--- src/rtl/bcd_countdown_timer_if.sv ---
// rtl/bcd_countdown_timer_if.sv - control and status bundle for bcd_countdown_timer
interface bcd_countdown_timer_if #(
  parameter int DIGITS = 2
);
  logic                  on;
  logic                  load;
  logic [4*DIGITS-1:0]   load_val;
  logic                  start;
  logic                  pause;
  logic [4*DIGITS-1:0]   cout;
  logic                  busy;
  logic                  zero;
  logic                  done;

  modport master (
    output on, load, load_val, start, pause,
    input  cout, busy, zero, done
  );

  modport slave (
    input  on, load, load_val, start, pause,
    output cout, busy, zero, done
  );
endinterface

--- src/rtl/bcd_countdown_timer.sv ---
// rtl/bcd_countdown_timer.sv - multi-digit BCD down-counter with load/start/pause and one-shot done
module bcd_countdown_timer #(
  parameter int DIGITS   = 2,
  parameter int TICK_DIV = 1
) (
  input  logic                   clk,
  input  logic                   rst,
  bcd_countdown_timer_if.slave   bus
);
  localparam int W  = 4 * DIGITS;
  localparam int PW = (TICK_DIV > 1) ? $clog2(TICK_DIV) : 1;
  localparam logic [PW-1:0] LAST = PW'(TICK_DIV - 1);

  typedef enum logic [1:0] {IDLE, RUN, PAUSED, DONE} state_t;

  state_t          state;
  logic [PW-1:0]   presc;
  logic [W-1:0]    cnt;
  logic [W-1:0]    dec_val;
  logic            busy_r;
  logic            done_r;

  // Out-of-range preset digits clamp to 9 so the count is always valid BCD.
  function automatic logic [W-1:0] bcd_sat(input logic [W-1:0] v);
    logic [W-1:0] r;
    r = v;
    for (int i = 0; i < DIGITS; i++) begin
      if (v[4*i +: 4] > 4'd9) r[4*i +: 4] = 4'd9;
    end
    return r;
  endfunction

  function automatic logic [W-1:0] bcd_dec(input logic [W-1:0] v);
    logic [W-1:0] r;
    logic         borrow;
    r      = v;
    borrow = 1'b1;
    for (int i = 0; i < DIGITS; i++) begin
      if (borrow) begin
        if (v[4*i +: 4] == 4'd0) begin
          r[4*i +: 4] = 4'd9;
        end else begin
          r[4*i +: 4] = v[4*i +: 4] - 4'd1;
          borrow      = 1'b0;
        end
      end
    end
    return r;
  endfunction

  assign dec_val = bcd_dec(cnt);

  always_ff @(posedge clk or negedge rst) begin
    if (!rst) begin
      state  <= IDLE;
      presc  <= '0;
      cnt    <= '0;
      busy_r <= 1'b0;
      done_r <= 1'b0;
    end else if (bus.load) begin
      cnt    <= bcd_sat(bus.load_val);
      presc  <= '0;
      state  <= IDLE;
      busy_r <= 1'b0;
      done_r <= 1'b0;
    end else begin
      case (state)
        IDLE: begin
          if (bus.start) begin
            presc <= '0;
            if (cnt != '0) begin
              state  <= RUN;
              busy_r <= 1'b1;
            end else begin
              state  <= DONE;
              done_r <= 1'b1;
            end
          end
        end
        RUN: begin
          if (bus.pause) begin
            state <= PAUSED;
          end else if (bus.on) begin
            if (presc == LAST) begin
              presc <= '0;
              cnt   <= dec_val;
              // Terminal decrement: done and zero rise together on this edge.
              if (dec_val == '0) begin
                state  <= DONE;
                busy_r <= 1'b0;
                done_r <= 1'b1;
              end
            end else begin
              presc <= presc + PW'(1);
            end
          end
        end
        PAUSED: begin
          if (!bus.pause && bus.start) state <= RUN;
        end
        DONE: begin
          state  <= IDLE;
          done_r <= 1'b0;
        end
        default: begin
          state  <= IDLE;
          busy_r <= 1'b0;
          done_r <= 1'b0;
        end
      endcase
    end
  end

  assign bus.cout = cnt;
  assign bus.busy = busy_r;
  assign bus.done = done_r;
  assign bus.zero = (cnt == '0);
endmodule
--- src/flat_wrapper.sv ---
// flat-port wrapper written by rule: the top's interface ports become plain ports
module bcd_countdown_timer_flat 
#(
  parameter int DIGITS   = 2,
  parameter int TICK_DIV = 1
)
  (clk, rst, bus_on, bus_load, bus_load_val, bus_start, bus_pause, bus_cout, bus_busy, bus_zero, bus_done);
  bcd_countdown_timer_if #(.DIGITS(DIGITS)) bus_i ();
  input  logic clk;
  input  logic rst;
  input wire logic [$bits(bus_i.on)-1:0] bus_on;
  input wire logic [$bits(bus_i.load)-1:0] bus_load;
  input wire logic [$bits(bus_i.load_val)-1:0] bus_load_val;
  input wire logic [$bits(bus_i.start)-1:0] bus_start;
  input wire logic [$bits(bus_i.pause)-1:0] bus_pause;
  output wire logic [$bits(bus_i.cout)-1:0] bus_cout;
  output wire logic [$bits(bus_i.busy)-1:0] bus_busy;
  output wire logic [$bits(bus_i.zero)-1:0] bus_zero;
  output wire logic [$bits(bus_i.done)-1:0] bus_done;
  assign bus_i.on = bus_on;
  assign bus_i.load = bus_load;
  assign bus_i.load_val = bus_load_val;
  assign bus_i.start = bus_start;
  assign bus_i.pause = bus_pause;
  assign bus_cout = bus_i.cout;
  assign bus_busy = bus_i.busy;
  assign bus_zero = bus_i.zero;
  assign bus_done = bus_i.done;
  bcd_countdown_timer #(.DIGITS(DIGITS), .TICK_DIV(TICK_DIV)) u_core (.clk(clk), .rst(rst), .bus(bus_i));
endmodule
--- config.mk ---
export PLATFORM = asap7
export DESIGN_NAME = bcd_countdown_timer_flat
export DESIGN_NICKNAME = d
export VERILOG_FILES = /design/src/rtl/bcd_countdown_timer_if.sv /design/src/rtl/bcd_countdown_timer.sv /design/src/flat_wrapper.sv
export SDC_FILE = /design/constraint.sdc
export NUM_CORES = 1
export LEC_CHECK = 0
export ABC_AREA = 1
export BUFFER_PORTS_ARGS = -buffer_cell BUFx4_ASAP7_75t_R
export CAP_MARGIN = 20
export CORE_MARGIN = 1
export CORE_UTILIZATION = 55
export CORNER = BC
export CTS_CLUSTER_SIZE = 24
export DETAILED_ROUTE_END_ITERATION = 7
export PLACE_DENSITY = 0.79
export SETUP_SLACK_MARGIN = 10.0
export SLEW_MARGIN = 0
export SYNTH_ARGS = -nofsm -noshare
export SYNTH_HDL_FRONTEND = slang
export SYNTH_SLANG_ARGS = --single-unit
--- constraint.sdc ---
# times in ps, capacitances in fF
create_clock -name clk -period 217 [get_ports clk]
set_clock_uncertainty 5 [all_clocks]
set_input_delay 10.85 -clock clk [delete_from_list [all_inputs] [get_ports clk]]
set_output_delay 10.85 -clock clk [all_outputs]
set_load 1 [all_outputs]
After elaboration in Yosys (flattened, before gate mapping)
Cells that the tools add are included.
W data, S select, Z words.

storage, ports and cells
  word-level logic and storage cells = 85
  output and inout port bits = 11
  register bits = 13
  input port bits = 14

cells by class
  eq/ne operators = 16
  add/sub/neg operators = 3
  reductions and logical operators = 17
  multiplexer cells = 42
  magnitude comparators = 2

operators with widths
  cell                   number
  $mux W8                5
  $mux W1                20
  $mux W4                5
  $logic_not A8 Y1       2
  $mux W2                8
  $ne A3 B3 Y1 const B   5
  $reduce_and A7 Y1      2
  $ne A3 B2 Y1 const B   3
  $gt A4 B4 Y1 const B   2
  $logic_not A4 Y1       2
  $ne A4 B4 Y1 const B   2
  $pmux W2 S4            1
  $reduce_and A4 Y1      2
  $reduce_bool A8 Y1     1
  $sub A4 B1 Y4 const B  2
  $reduce_and A5 Y1      1
  $eq A2 B2 Y1 const B   2
  $ne A2 B2 Y1 const B   2
  $ne A4 B3 Y1 const B   1
  $pmux W1 S2            2
  $reduce_bool A2 Y1     2
  $reduce_bool A4 Y1     1
  $pmux W1 S3            1
  $reduce_bool A3 Y1     1
  other kinds (5)        5

Logic depth before layout (Yosys ltp)
Gate-level depths: netlist of run 1.

  word-level depth = 10
  mapped depth = 8
  gate-level depth less buffers = 8

Least setup slack after synthesis of run 1
OpenSTA, ideal clock, no wires.

  path type = reg2reg
  start point = register u_core.cnt[4] (netlist: u_core.bus.cout[4])
  end point = register u_core.busy_r (netlist: u_core.bus.busy)
  buffers on the path = 0
  arrival time = 156.5 ps
  clock period less this slack = 176.5 ps
  setup slack = 40.5 ps
  required time = 197.0 ps
  stages on the path, launching flop included = 9
  setup time = 15.0 ps
  cells stage by stage = DFFASRHQNx1 NAND2x2 NOR3x2 AOI21x1 NAND2x2 AND2x4 INVx2 NAND2x1 OAI21x1

on the way
  word-level cells in the longest chain between the ends = 6
  elaborated cells between the ends (all ways) = 9
  those cells by class = add/sub: 1; eq/ne: 2; mux: 2; reduce/logical: 4

RTL lines
  element                                            line                                                  source
  start, declared                                    bcd_countdown_timer.sv:18                             logic [W-1:0] cnt;
  start signal, assigned                             bcd_countdown_timer.sv:61                             cnt <= bcd_sat(bus.load_val);
  start signal, assigned                             bcd_countdown_timer.sv:86                             cnt <= dec_val;
  $sub A4 B1 Y4 or $logic_not A4 Y1 (tied branches)  bcd_countdown_timer.sv:43, bcd_countdown_timer.sv:40
  $mux W4                                            bcd_countdown_timer.sv:40                             if (v[4*i +: 4] == 4'd0) begin
  $mux W4                                            bcd_countdown_timer.sv:39                             if (borrow) begin
  $logic_not A8 Y1                                   bcd_countdown_timer.sv:88                             if (dec_val == '0) begin
  $ne A3 B2 Y1 (no line)                             --
  $reduce_and A7 Y1 (no line) *                      --
  end signal, assigned                               bcd_countdown_timer.sv:58                             busy_r <= 1'b0;
  end signal, assigned                               bcd_countdown_timer.sv:90                             busy_r <= 1'b0;
  end signal, assigned                               bcd_countdown_timer.sv:107                            busy_r <= 1'b0;
  end, declared                                      bcd_countdown_timer.sv:20                             logic busy_r;

Every way passes the cells marked *; elsewhere a longest branch is shown, timed or not.
A chain may end at the register's enable or synchronous reset.

Final worst setup path of run 1
  start point = register u_core.cnt[1] (netlist: u_core.bus.cout[1])
  end point = register u_core.busy_r (netlist: u_core.bus.busy)

on the way
  word-level cells in the longest chain between the ends = 6
  elaborated cells between the ends (all ways) = 10
  those cells by class = add/sub: 1; eq/ne: 2; mux: 3; reduce/logical: 4

RTL lines
  element
  parallel branches: the longest is 5 deep, another holds $sub A4 B1 Y4
  $reduce_and A7 Y1 (no line) *

Mark *: on every way between the ends.

==> summary.txt, run 1 <==
Clocking
  • Clock tree sinks: 12
  • Clock root buffer: BUFx2
  • Latest clock arrival within the worst-skew pair: a little over 30 ps
  • Hold_buf cts: 3
  • Post-CTS Resized: 0
  • CTS tree: built
  • Clock Path Buffers: 2
  • Reg clk slew, reported paths: ~19 ps
  • CTS Buf Count: 3
  • Post-CTS setup repair buffer count: 0
  • H-tree depth: 1

Synthesis
  • Syn Inst Count: about 130
  • Ranking of synthesized cells by area: DFFASRHQNx1, AO21x1, INVx1
  • Cell with the most instances after synthesis: INVx1
  • Synth area leader: DFFASRHQNx1
  • YS warnings: 1
  • Library cells used by synthesis: 29
  • Avg Cell Area, Syn: about 0.12 um2
  • Post-Syn Area: roughly 15 um2
  • FFs w/ async S/R, synth: 100%
  • Sequential fraction of the synthesis area: between 30% and 40%
  • Prevailing post-synth register cell: DFFASRHQNx1
  • Top cells by count, synth: INVx1, AO21x1, DFFASRHQNx1
  • Share of the synthesized area in the top cell type: between 20% and 30%
  • Number of synthesized register bits: 12

Critical path
  • Max FO, Critical Path: 6
  • Worst reg2reg path startpoint: u_core.bus.cout[1]$_DFFE_PN0P_
  • Worst R2R End: u_core.bus.busy$_DFFE_PN0P_
  • WP data required: 230 ps
  • CP Launch Type: flop
  • Flop2flop setup slack: roughly 26 ps
  • Worst r2r path cells: 8
  • Worst Setup End Kind: flop
  • Arrival @ worst endpoint: around 200 ps
  • WS Path Type: reg -> reg

Global routing
  • First-pass GRT wire length: 497 um
  • Grt ovf: 0
  • Total GRT Usage: roughly 7.5%
  • Largest net degree at the start of global routing: 15
  • Vias in the first global route: 1186

Routing
  • 1st-iter DRT viols: 16
  • M3 WL post-DR: between 150 and 200 um
  • Drt drc: 0
  • Vias per cell: around 5.8
  • Detail Route Antenna Nets: 0
  • M4 WL: approximately 23 um
  • Final WL: between 200 and 300 um
  • DR vias: 1193
  • Post-route M2 wirelength: 104 um
  • DRT Pass-1 Iters: 3
  • Drt wl/cell: approximately 1.4 um

STA
  • RSZ-0062 raised after global routing: false
  • Slew Viols, Final: 0
  • Post-route clock period utilization: 88.0%
  • Fmax: ~5.2 GHz
  • Min Tclk post-route: about 190 ps
  • Final hold violation count: 0
  • Final TNS setup: 0 ps
  • Worst-Margin Slew: approximately 53 ps
  • Max-slew headroom: between 80 and 90%
  • # setup viols final: 0

Power and ir drop
  • Peak supply drop: between 8 and 9 mV
  • Sequential Power Share: around a third
  • Pwr Density: 16100 mW/mm2
  • Pint: 198 uW
  • Gate power share: between 40% and 50%
  • Clk network pwr share: roughly 22%
  • P_sw: around 120 uW
  • Pleak: 0.0105 uW
  • Switching power share of the total: between 30 and 40%

Worst hold path
  • Worst hold endpoint: u_core.state[1]$_DFFE_PN0P_
  • Hold path startpoint: bus_on
  • Hold WC Path Type: in -> reg
  • Hold depth: 4

Floorplan
  • Starting Density: 57.0%
  • Die area: between 50 and 60 um2
  • Row Count: 19
  • Chip height: about 7.3 um
  • Width of the die: between 7 and 8 um
  • Io pins: 25
  • Core area: about 27 um2

Placement
  • Detailed placement HPWL: 246 um
  • RePlAce Congestion: 0.522
  • Port bufs: 24

Layout
  • Ant diodes: 0
  • Share of cells above drive strength 1: around 36%
  • Fillers: 155
  • Register area: between 4 and 5 um2
  • Post-Route Utilization: between 70% and 80%
  • Layout area overhead: 29.8%
  • # nets final: 182
  • Multi-input gate area: between 9 and 10 um2

Job
  • Max_cap viols: 0

Status
  • Outcome: finished, final reports clean
-- per-stage QoR --
stage	worst slack, ps	total power [uW]	hold WS [ps]	instance area (um2)	std cells
2_1_floorplan	40.5	209	-11.1	15.6	138
3_3_place_gp	29.0	248	15.4	19.1	198
3_5_place_dp	28.1	250	15.3	19.1	198
4_1_cts	26.1	319	0.354	19.7	205
5_1_grt	17.9	328	0.516	19.7	205
6_report	26.0	317	0.920	19.7	205
-- how the worst max path moves through the flow --
stage,start,end,cells past startpoint
2_1_floorplan,u_core.bus.cout[4]$_DFFE_PN0P_,u_core.bus.busy$_DFFE_PN0P_,8
3_3_place_gp,u_core.bus.cout[1]$_DFFE_PN0P_,u_core.bus.busy$_DFFE_PN0P_,8
3_5_place_dp,u_core.bus.cout[1]$_DFFE_PN0P_,u_core.bus.busy$_DFFE_PN0P_,8
4_1_cts,u_core.bus.cout[1]$_DFFE_PN0P_,u_core.bus.busy$_DFFE_PN0P_,8
5_1_grt,u_core.bus.cout[1]$_DFFE_PN0P_,u_core.bus.busy$_DFFE_PN0P_,8
6_report,u_core.bus.cout[1]$_DFFE_PN0P_,u_core.bus.busy$_DFFE_PN0P_,8
-- cell families (layout without fill, tap and decap cells) --
family | Yosys count | in the layout | synth area share (%)
buffers and inverters | 30 | 59 | 9.71
xor gates and xnor gates | 2 | 2 | 2.12
and+or+nand+nor | 40 | 40 | 27.9
DFF | 12 | 12 | 30.0
other | 1 | 12 | 0.288
AOI/OAI and AO/OA | 42 | 42 | 30.0
-- layer usage --
metal / share of wire [%] / global-route usage (%) / vias to the layer above
M1: - / - / 481
M2: 36 / 16.0 / 640
M3: 52 / 15.6 / 56
M4: 8.0 / 2.44 / 16
M5: 3.1 / 2.33 / 0
M6: 0 / 0 / 0
M7: 0 / 0 / -
-- area by class of cell --
| type | count | area share [%] |
|---|---|---|
| tie | 12 | 2.67 |
| inverter | 27 | 6.37 |
| timing repair buffer | 28 | 14.0 |
| clock buffer | 4 | 2.00 |
| multi-input combinational | 84 | 46.2 |
| tap | 38 | 5.63 |
| sequential | 12 | 23.1 |
-- registers in the layout (all words and copies together) (netlist names) --
register,flops
u_core.bus.cout,8
u_core.state,2
u_core.bus.done,1
u_core.bus.busy,1
-- cell usage in the layout (no fill, tap or decap) --
master,instances
INVx1,24
BUFx4,24
AO21x1,14
DFFASRHQNx1,12
TIEHIx1,12
NOR2x1,10
OAI21x1,9
NAND2x1,8
AND3x1,6
BUFx2,6
AOI21x1,5
NAND2x2,4
OA21x2,4
AND2x2,4
AND2x4,3
OA211x2,3
INVx2,2
AO32x1,2
XOR2x2,2
NOR3x2,1
INVx4,1
OR4x2,1
AOI22x1,1
AOI211x1,1
AND4x1,1
OR2x2,1
AO22x1,1
NAND3x1,1
AO22x2,1
AO21x2,1
BUFx8,1
BUFx3,1
-- critical path, stage by stage, from the launching register on --
cell and delay (ps):
DFFASRHQNx1 55, NAND2x2 23, NOR3x2 19, AOI21x1 23, NAND2x2 11, AND2x4 18
INVx2 5, NAND2x1 6, OAI21x1 8
-- power groups by stage --
stage | Combinational [uW] | Sequential (uW) | Clock, uW
after CTS | 150 | 99.9 | 69.2
after floorplan | 111 | 97.6 | 0
after detailed placement | 148 | 102 | 0
after global placement | 147 | 101 | 0
after global routing | 156 | 101 | 71.7
final | 149 | 99.8 | 68.5
Power figures use the tool's default switching activity.
==> run 2, diff against run 1 <==
--- a/config.mk
+++ b/config.mk
@@ -7,13 +7,13 @@
 export LEC_CHECK = 0
 export ABC_AREA = 1
 export BUFFER_PORTS_ARGS = -buffer_cell BUFx4_ASAP7_75t_R
-export CAP_MARGIN = 20
+export CAP_MARGIN = 40
 export CORE_MARGIN = 1
-export CORE_UTILIZATION = 55
+export CORE_UTILIZATION = 25
 export CORNER = BC
 export CTS_CLUSTER_SIZE = 24
 export DETAILED_ROUTE_END_ITERATION = 7
-export PLACE_DENSITY = 0.79
+export PLACE_DENSITY = 0.42
 export SETUP_SLACK_MARGIN = 10.0
 export SLEW_MARGIN = 0
 export SYNTH_ARGS = -nofsm -noshare
==> summary.txt, run 2 (synthesized netlist as in run 1, its figures left out) <==
Critical path
  • CP Launch Type: flop
  • Worst Setup End Kind: flop
  • WP data required: 230 ps (about the same)
  • CP max stage delay: 56 ps (about the same)
  • Worst r2r path cells: 8 (unchanged)
  • Family with the most delay on the worst path: simple AND/OR/NAND/NOR gates
  • Crit path cell chain: NAND2x2 > NOR3x2 > AOI21x1 > NAND2x2 > AND2x4 > INVx2 > NAND2x1 > OAI21x1
  • Arrival @ worst endpoint: 207 ps (+3 ps)
  • Worst R2R End: u_core.bus.busy$_DFFE_PN0P_
  • WS Path Type: reg -> reg
  • CP max-delay cell: DFFASRHQNx1
  • Crit path top cell by count: NAND2x2
  • Worst reg2reg path startpoint: u_core.bus.cout[1]$_DFFE_PN0P_
  • Worst Path Buf+Inv: 1 (unchanged)
  • Max FO, Critical Path: 6 (unchanged)
  • Flop2flop setup slack: 23 ps (-3 ps)

Routing
  • 1st-iter DRT viols: 10 (-6)
  • Detail Route Antenna Nets: 0 (unchanged)
  • DRT Pass-1 Iters: 3 (unchanged)
  • M4 WL: 24 um (+4.3%)
  • DR vias: 1213 (+1.7%)
  • Vias per cell: 5.42 (-6.9%)
  • Drt wl/cell: 1.52 um (+8.0%)
  • Drt drc: 0 (unchanged)
  • Final WL: 341 um (+18%)
  • M3 WL post-DR: 167 um (+11%)
  • Post-route M2 wirelength: 139 um (+34%)

Global routing
  • GRT busiest layer: M2
  • M4 GRT Util: 1.97% (-0.47 points)
  • Largest net degree at the start of global routing: 15 (unchanged)
  • Grt M2 use: 9.70% (-6.3 points)
  • Total GRT Usage: 4.58% (-2.9 points)
  • Grt ovf: 0 (unchanged)
  • First-pass GRT wire length: 554 um (+11%)
  • Vias in the first global route: 1147 (-3.3%)
  • M3 Use GR: 9.11% (-6.5 points)

Floorplan
  • Die area: 95.8 um2 (+82%)
  • Chip height: 9.79 um (+35%)
  • Io pins: 25 (unchanged)
  • Width of the die: 9.79 um (+35%)
  • Starting Density: 26.0% (-31 points)
  • Row Count: 28 (+9)
  • Core area: 58.4 um2 (+120%)

STA
  • Fmax: 5.16 GHz (-1.4%)
  • Final hold violation count: 0 (unchanged)
  • Final TNS setup: 0 ps (unchanged)
  • Post-route clock period utilization: 89.3% (+1.2 points)
  • RSZ-0062 raised after global routing: false
  • Worst-Margin Slew: 53.7 ps (+0.362 ps)
  • Min Tclk post-route: 194 ps (+2.71 ps)
  • Max-slew headroom: 83.2% (-0.11 points)
  • Slew Viols, Final: 0 (unchanged)
  • # setup viols final: 0 (unchanged)

Layout
  • Share of cells above drive strength 1: 36.3% (+0.38 points)
  • Commonest cells after routing, fill and taps aside: INVx1, BUFx4, AO21x1, DFFASRHQNx1, TIEHIx1
  • Largest register FFs: 8 (unchanged)
  • # nets final: 183 (+0.55%)
  • Post-Route Utilization: 34.7% (-39 points)
  • Fillers: 312 (+100%)
  • Layout area overhead: 33.8%
  • Ant diodes: 0 (unchanged)

Clocking
  • H-tree depth: 1 (unchanged)
  • Clock root buffer: BUFx2
  • CTS Buf Count: 3 (unchanged)
  • CTS tree: built
  • Post-CTS setup repair buffer count: 0 (unchanged)
  • Clock tree sinks: 12 (unchanged)
  • Reg clk slew, reported paths: 19 ps (about the same)
  • Latest clock arrival within the worst-skew pair: 31 ps (about the same)
  • Clock Path Buffers: 2 (unchanged)

Placement
  • RePlAce Congestion: 0.548 (+4.9%)
  • Port bufs: 24 (unchanged)
  • Detailed placement HPWL: 276 um (+12%)

Worst hold path
  • Hold path startpoint: bus_pause
  • Hold WC Path Type: in -> reg
  • Hold depth: 3 (-1)
  • Worst hold endpoint: u_core.state[0]$_DFFE_PN0P_

Power and ir drop
  • Pleak: 0.0106 uW (+0.41%)
  • Peak supply drop: 3.40 mV (-60%)
  • Pwr Density: 15800 mW/mm2 (-1.8%)

Job
  • Max_cap viols: 0 (unchanged)

Status
  • Outcome: finished, final reports clean
## run 2: cell types whose count changed in the layout (fill, tap and decap cells not counted), sizes merged
cell  previous run  this run
BUF             32        33
## run 2: repair_timing
| item | CTS | global route |
|---|---|---|
| setup endpoints to repair | 0 | 0 |
| hold endpoints to repair | 14 | 0 |
| resized for setup | 0 | 0 |
| hold buffers | 4 | 0 |
## run 2: area by class of cell
type                       instances  area (um2)  area share, %
sequential                        12        4.55           22.4
inverter                          27        1.25           6.18
multi-input combinational         84        9.10           44.9
tap                               56        1.63           8.05
timing repair buffer              29        2.83           13.9
clock buffer                       4       0.394           1.94
tie                               12       0.525           2.59
## run 2: how the worst max path moves through the flow
| stage | from | endpoint | slack (ps) | cells past startpoint |
|---|---|---|---|---|
| after floorplan | u_core.bus.cout[4]$_DFFE_PN0P_ | u_core.bus.busy$_DFFE_PN0P_ | 41 | 8 |
| after global placement | u_core.bus.cout[1]$_DFFE_PN0P_ | u_core.bus.busy$_DFFE_PN0P_ | 27 | 8 |
| after detailed placement | u_core.bus.cout[1]$_DFFE_PN0P_ | u_core.bus.busy$_DFFE_PN0P_ | 28 | 8 |
| after CTS | u_core.bus.cout[1]$_DFFE_PN0P_ | u_core.bus.busy$_DFFE_PN0P_ | 24 | 8 |
| after global routing | u_core.bus.cout[1]$_DFFE_PN0P_ | u_core.bus.busy$_DFFE_PN0P_ | 17 | 8 |
| final | u_core.bus.cout[1]$_DFFE_PN0P_ | u_core.bus.busy$_DFFE_PN0P_ | 23 | 8 |
## run 2: metrics by stage
stage / hold slack [ps] / std cells / worst slack, ps / cell area, um2 / total power, uW
2_1_floorplan: -11.1 / 138 / 40.5 / 15.6 / 209
3_3_place_gp: 15.4 / 216 / 26.8 / 19.6 / 252
3_5_place_dp: 15.4 / 216 / 28.4 / 19.6 / 251
4_1_cts: 1.97 / 224 / 24.2 / 20.3 / 323
5_1_grt: 1.65 / 224 / 17.0 / 20.3 / 333
6_report: 1.87 / 224 / 23.3 / 20.3 / 321
## run 2: where the power goes
group	internal, uW	leakage (uW)	switching, uW
clock network	39.3	0.000283	31.5
logic	75.9	0.00891	74.0
registers	82.8	0.00136	17.4
total	198	0.0106	123
## run 2: routing by layer
metal  share of wire, %  up-vias
M5                  2.6        0
M4                  7.0       13
M2                   41      659
M3                   49       58
M7                    0        -
M1                    -      483
M6                    0        0
## run 2: worst reg2reg max path, stage delays in order, from the launching register on
cell,delay [ps]
DFFASRHQNx1,56
NAND2x2,25
NOR3x2,20
AOI21x1,24
NAND2x2,11
AND2x4,18
INVx2,6
NAND2x1,6
OAI21x1,9
==> run 3, diff against run 2 <==
--- a/config.mk
+++ b/config.mk
@@ -15,7 +15,7 @@
 export DETAILED_ROUTE_END_ITERATION = 7
 export PLACE_DENSITY = 0.42
 export SETUP_SLACK_MARGIN = 10.0
-export SLEW_MARGIN = 0
+export SLEW_MARGIN = 20
 export SYNTH_ARGS = -nofsm -noshare
 export SYNTH_HDL_FRONTEND = slang
 export SYNTH_SLANG_ARGS = --single-unit
==> constraint.sdc (replaced) <==
# times in ps, capacitances in fF
create_clock -name clk -period 217 [get_ports clk]
set_clock_uncertainty 5 [all_clocks]
set_input_delay 43.4 -clock clk [delete_from_list [all_inputs] [get_ports clk]]
set_output_delay 43.4 -clock clk [all_outputs]
set_load 1 [all_outputs]
==> summary.txt, run 3 (synthesized netlist as in run 1, its figures left out) <==
Global routing
  • First-pass GRT wire length: 574 um (+3.6%)
  • Total GRT Usage: 4.70% (+0.13 points)
  • Vias in the first global route: 1216 (+6.0%)
  • Largest net degree at the start of global routing: 15 (unchanged)
  • Grt ovf: 0 (unchanged)

Floorplan
  • Core area: 58.4 um2 (unchanged)
  • Starting Density: 26.0% (unchanged)
  • Row Count: 28 (unchanged)
  • Io pins: 25 (unchanged)
  • Chip height: 9.79 um (unchanged)
  • Die area: 95.8 um2 (unchanged)
  • Width of the die: 9.79 um (unchanged)

Layout
  • Register area: 4.55 um2 (unchanged)
  • Commonest cells after routing, fill and taps aside: INVx1, BUFx4, AO21x1, DFFASRHQNx1, TIEHIx1
  • Ant diodes: 0 (unchanged)
  • Multi-input gate area: 9.10 um2 (unchanged)
  • Largest register FFs: 8 (unchanged)
  • Fillers: 324 (+3.8%)
  • Layout area overhead: 35.9%
  • # nets final: 186 (+1.6%)
  • Post-Route Utilization: 35.3% (+0.55 points)
  • Share of cells above drive strength 1: 37.4% (+1.1 points)

Critical path
  • Flop2flop setup slack: 26 ps (+3 ps)
  • CP Launch Type: flop
  • Arrival @ worst endpoint: 153 ps (-54 ps)
  • Max FO, Critical Path: 3 (-3)
  • WS Path Type: reg -> out
  • WP data required: 169 ps (-62 ps)
  • Worst Setup End Kind: output pin
  • Worst r2r path cells: 9 (+1)

Routing
  • M3 WL post-DR: 164 um (-1.8%)
  • DR vias: 1214 (+0.082%)
  • DRT Pass-1 Iters: 2 (-1)
  • Drt drc: 0 (unchanged)
  • M4 WL: 20 um (-17%)
  • Detail Route Antenna Nets: 0 (unchanged)
  • Post-route M2 wirelength: 147 um (+5.8%)
  • Final WL: 347 um (+1.8%)
  • 1st-iter DRT viols: 19 (+9)
  • Drt wl/cell: 1.53 um (+0.41%)
  • Vias per cell: 5.35 (-1.2%)

STA
  • Final TNS setup: 0 ps (unchanged)
  • Final WS setup: 15.5 ps (-7.85 ps)
  • Max-slew headroom: 83.0% (-0.23 points)
  • Min Tclk post-route: 202 ps (+7.85 ps)
  • Fmax: 4.96 GHz (-3.9%)
  • Post-route clock period utilization: 92.9% (+3.6 points)
  • Worst-Margin Slew: 54.4 ps (+0.747 ps)
  • RSZ-0062 raised after global routing: false
  • Slew Viols, Final: 0 (unchanged)
  • # setup viols final: 0 (unchanged)
  • Final hold violation count: 0 (unchanged)

Placement
  • Detailed placement HPWL: 277 um (+0.43%)
  • Place WS: 27.2 ps (-1.23 ps)
  • RePlAce Congestion: 0.519 (-5.2%)
  • Port bufs: 24 (unchanged)

Clocking
  • Clock root buffer: BUFx2
  • Clock Path Buffers: 2 (unchanged)
  • Clock tree sinks: 12 (unchanged)
  • Post-CTS Resized: 0 (unchanged)
  • H-tree depth: 1 (unchanged)
  • Latest clock arrival within the worst-skew pair: 32 ps (about the same)
  • Reg clk slew, reported paths: 20 ps (about the same)
  • CTS tree: built
  • CTS Buf Count: 3 (unchanged)

Job
  • Max_cap viols: 0 (unchanged)

Worst hold path
  • Hold WC Path Type: in -> async

Status
  • Outcome: finished, final reports clean

Power and ir drop
  • Pwr Density: 16100 mW/mm2 (+1.7%)
  • Pleak: 0.0109 uW (+3.4%)
  • Peak supply drop: 2.42 mV (-29%)
-- run 3: per-stage QoR --
step	power [uW]	hold slack, ps	cell area, um2	cells
6_report	332	6.06	20.6	227
4_1_cts	334	6.28	20.6	227
5_1_grt	344	6.38	20.6	227
3_5_place_dp	251	40.8	19.6	216
2_1_floorplan	209	21.5	15.6	138
3_3_place_gp	251	40.0	19.6	216
-- run 3: what timing repair did --
action                                 in CTS  in global routing
hold buffers                                0                  0
setup endpoints to repair                   1                  0
setup buffers                               7                  0
endpoints found under the hold margin       0                  0
-- run 3: layer usage --
metal | vias to the layer above | GRT usage, % | part of all wire [%]
M1 | 489 | - | -
M2 | 660 | 10.4 | 42
M3 | 50 | 9.11 | 47
M4 | 15 | 1.55 | 5.8
M5 | 0 | 1.88 | 4.0
M6 | 0 | 0 | 0
M7 | - | 0 | 0
-- run 3: critical path, cell delays in order (launching register included) --
cell and delay [ps]:
DFFASRHQNx1 54, NAND2x2 17, NOR3x2 14, AND2x4 18
BUFx4 18
-- run 3: final cells by class --
class                           instances  area share, %
Clock buffer                            4           1.91
Inverter                               27           6.09
Multi-Input combinational cell         84           44.2
Sequential cell                        12           22.1
Tap cell                               56           7.93
Tie cell                               12           2.55
Timing Repair Buffer                   32           15.3
-- run 3: power breakdown --
group          internal [uW]  switching (uW)  leakage [uW]
Clock                   39.3            32.2      0.000283
Sequential              82.7            12.6       0.00136
Combinational           84.4            80.5       0.00927
-- run 3: path summary, 6_finish.rpt --
kind,startpoint,end
worst max register to register,u_core.bus.cout[0]$_DFFE_PN0P_,u_core.bus.busy$_DFFE_PN0P_
worst min register to register,u_core.bus.busy$_DFFE_PN0P_,u_core.bus.busy$_DFFE_PN0P_
max in group asynchronous,rst,u_core.bus.cout[5]$_DFFE_PN0P_
worst min-delay path,rst,u_core.bus.cout[1]$_DFFE_PN0P_
worst max-delay path,u_core.bus.cout[0]$_DFFE_PN0P_,bus_zero
min in group clk,bus_pause,u_core.state[0]$_DFFE_PN0P_
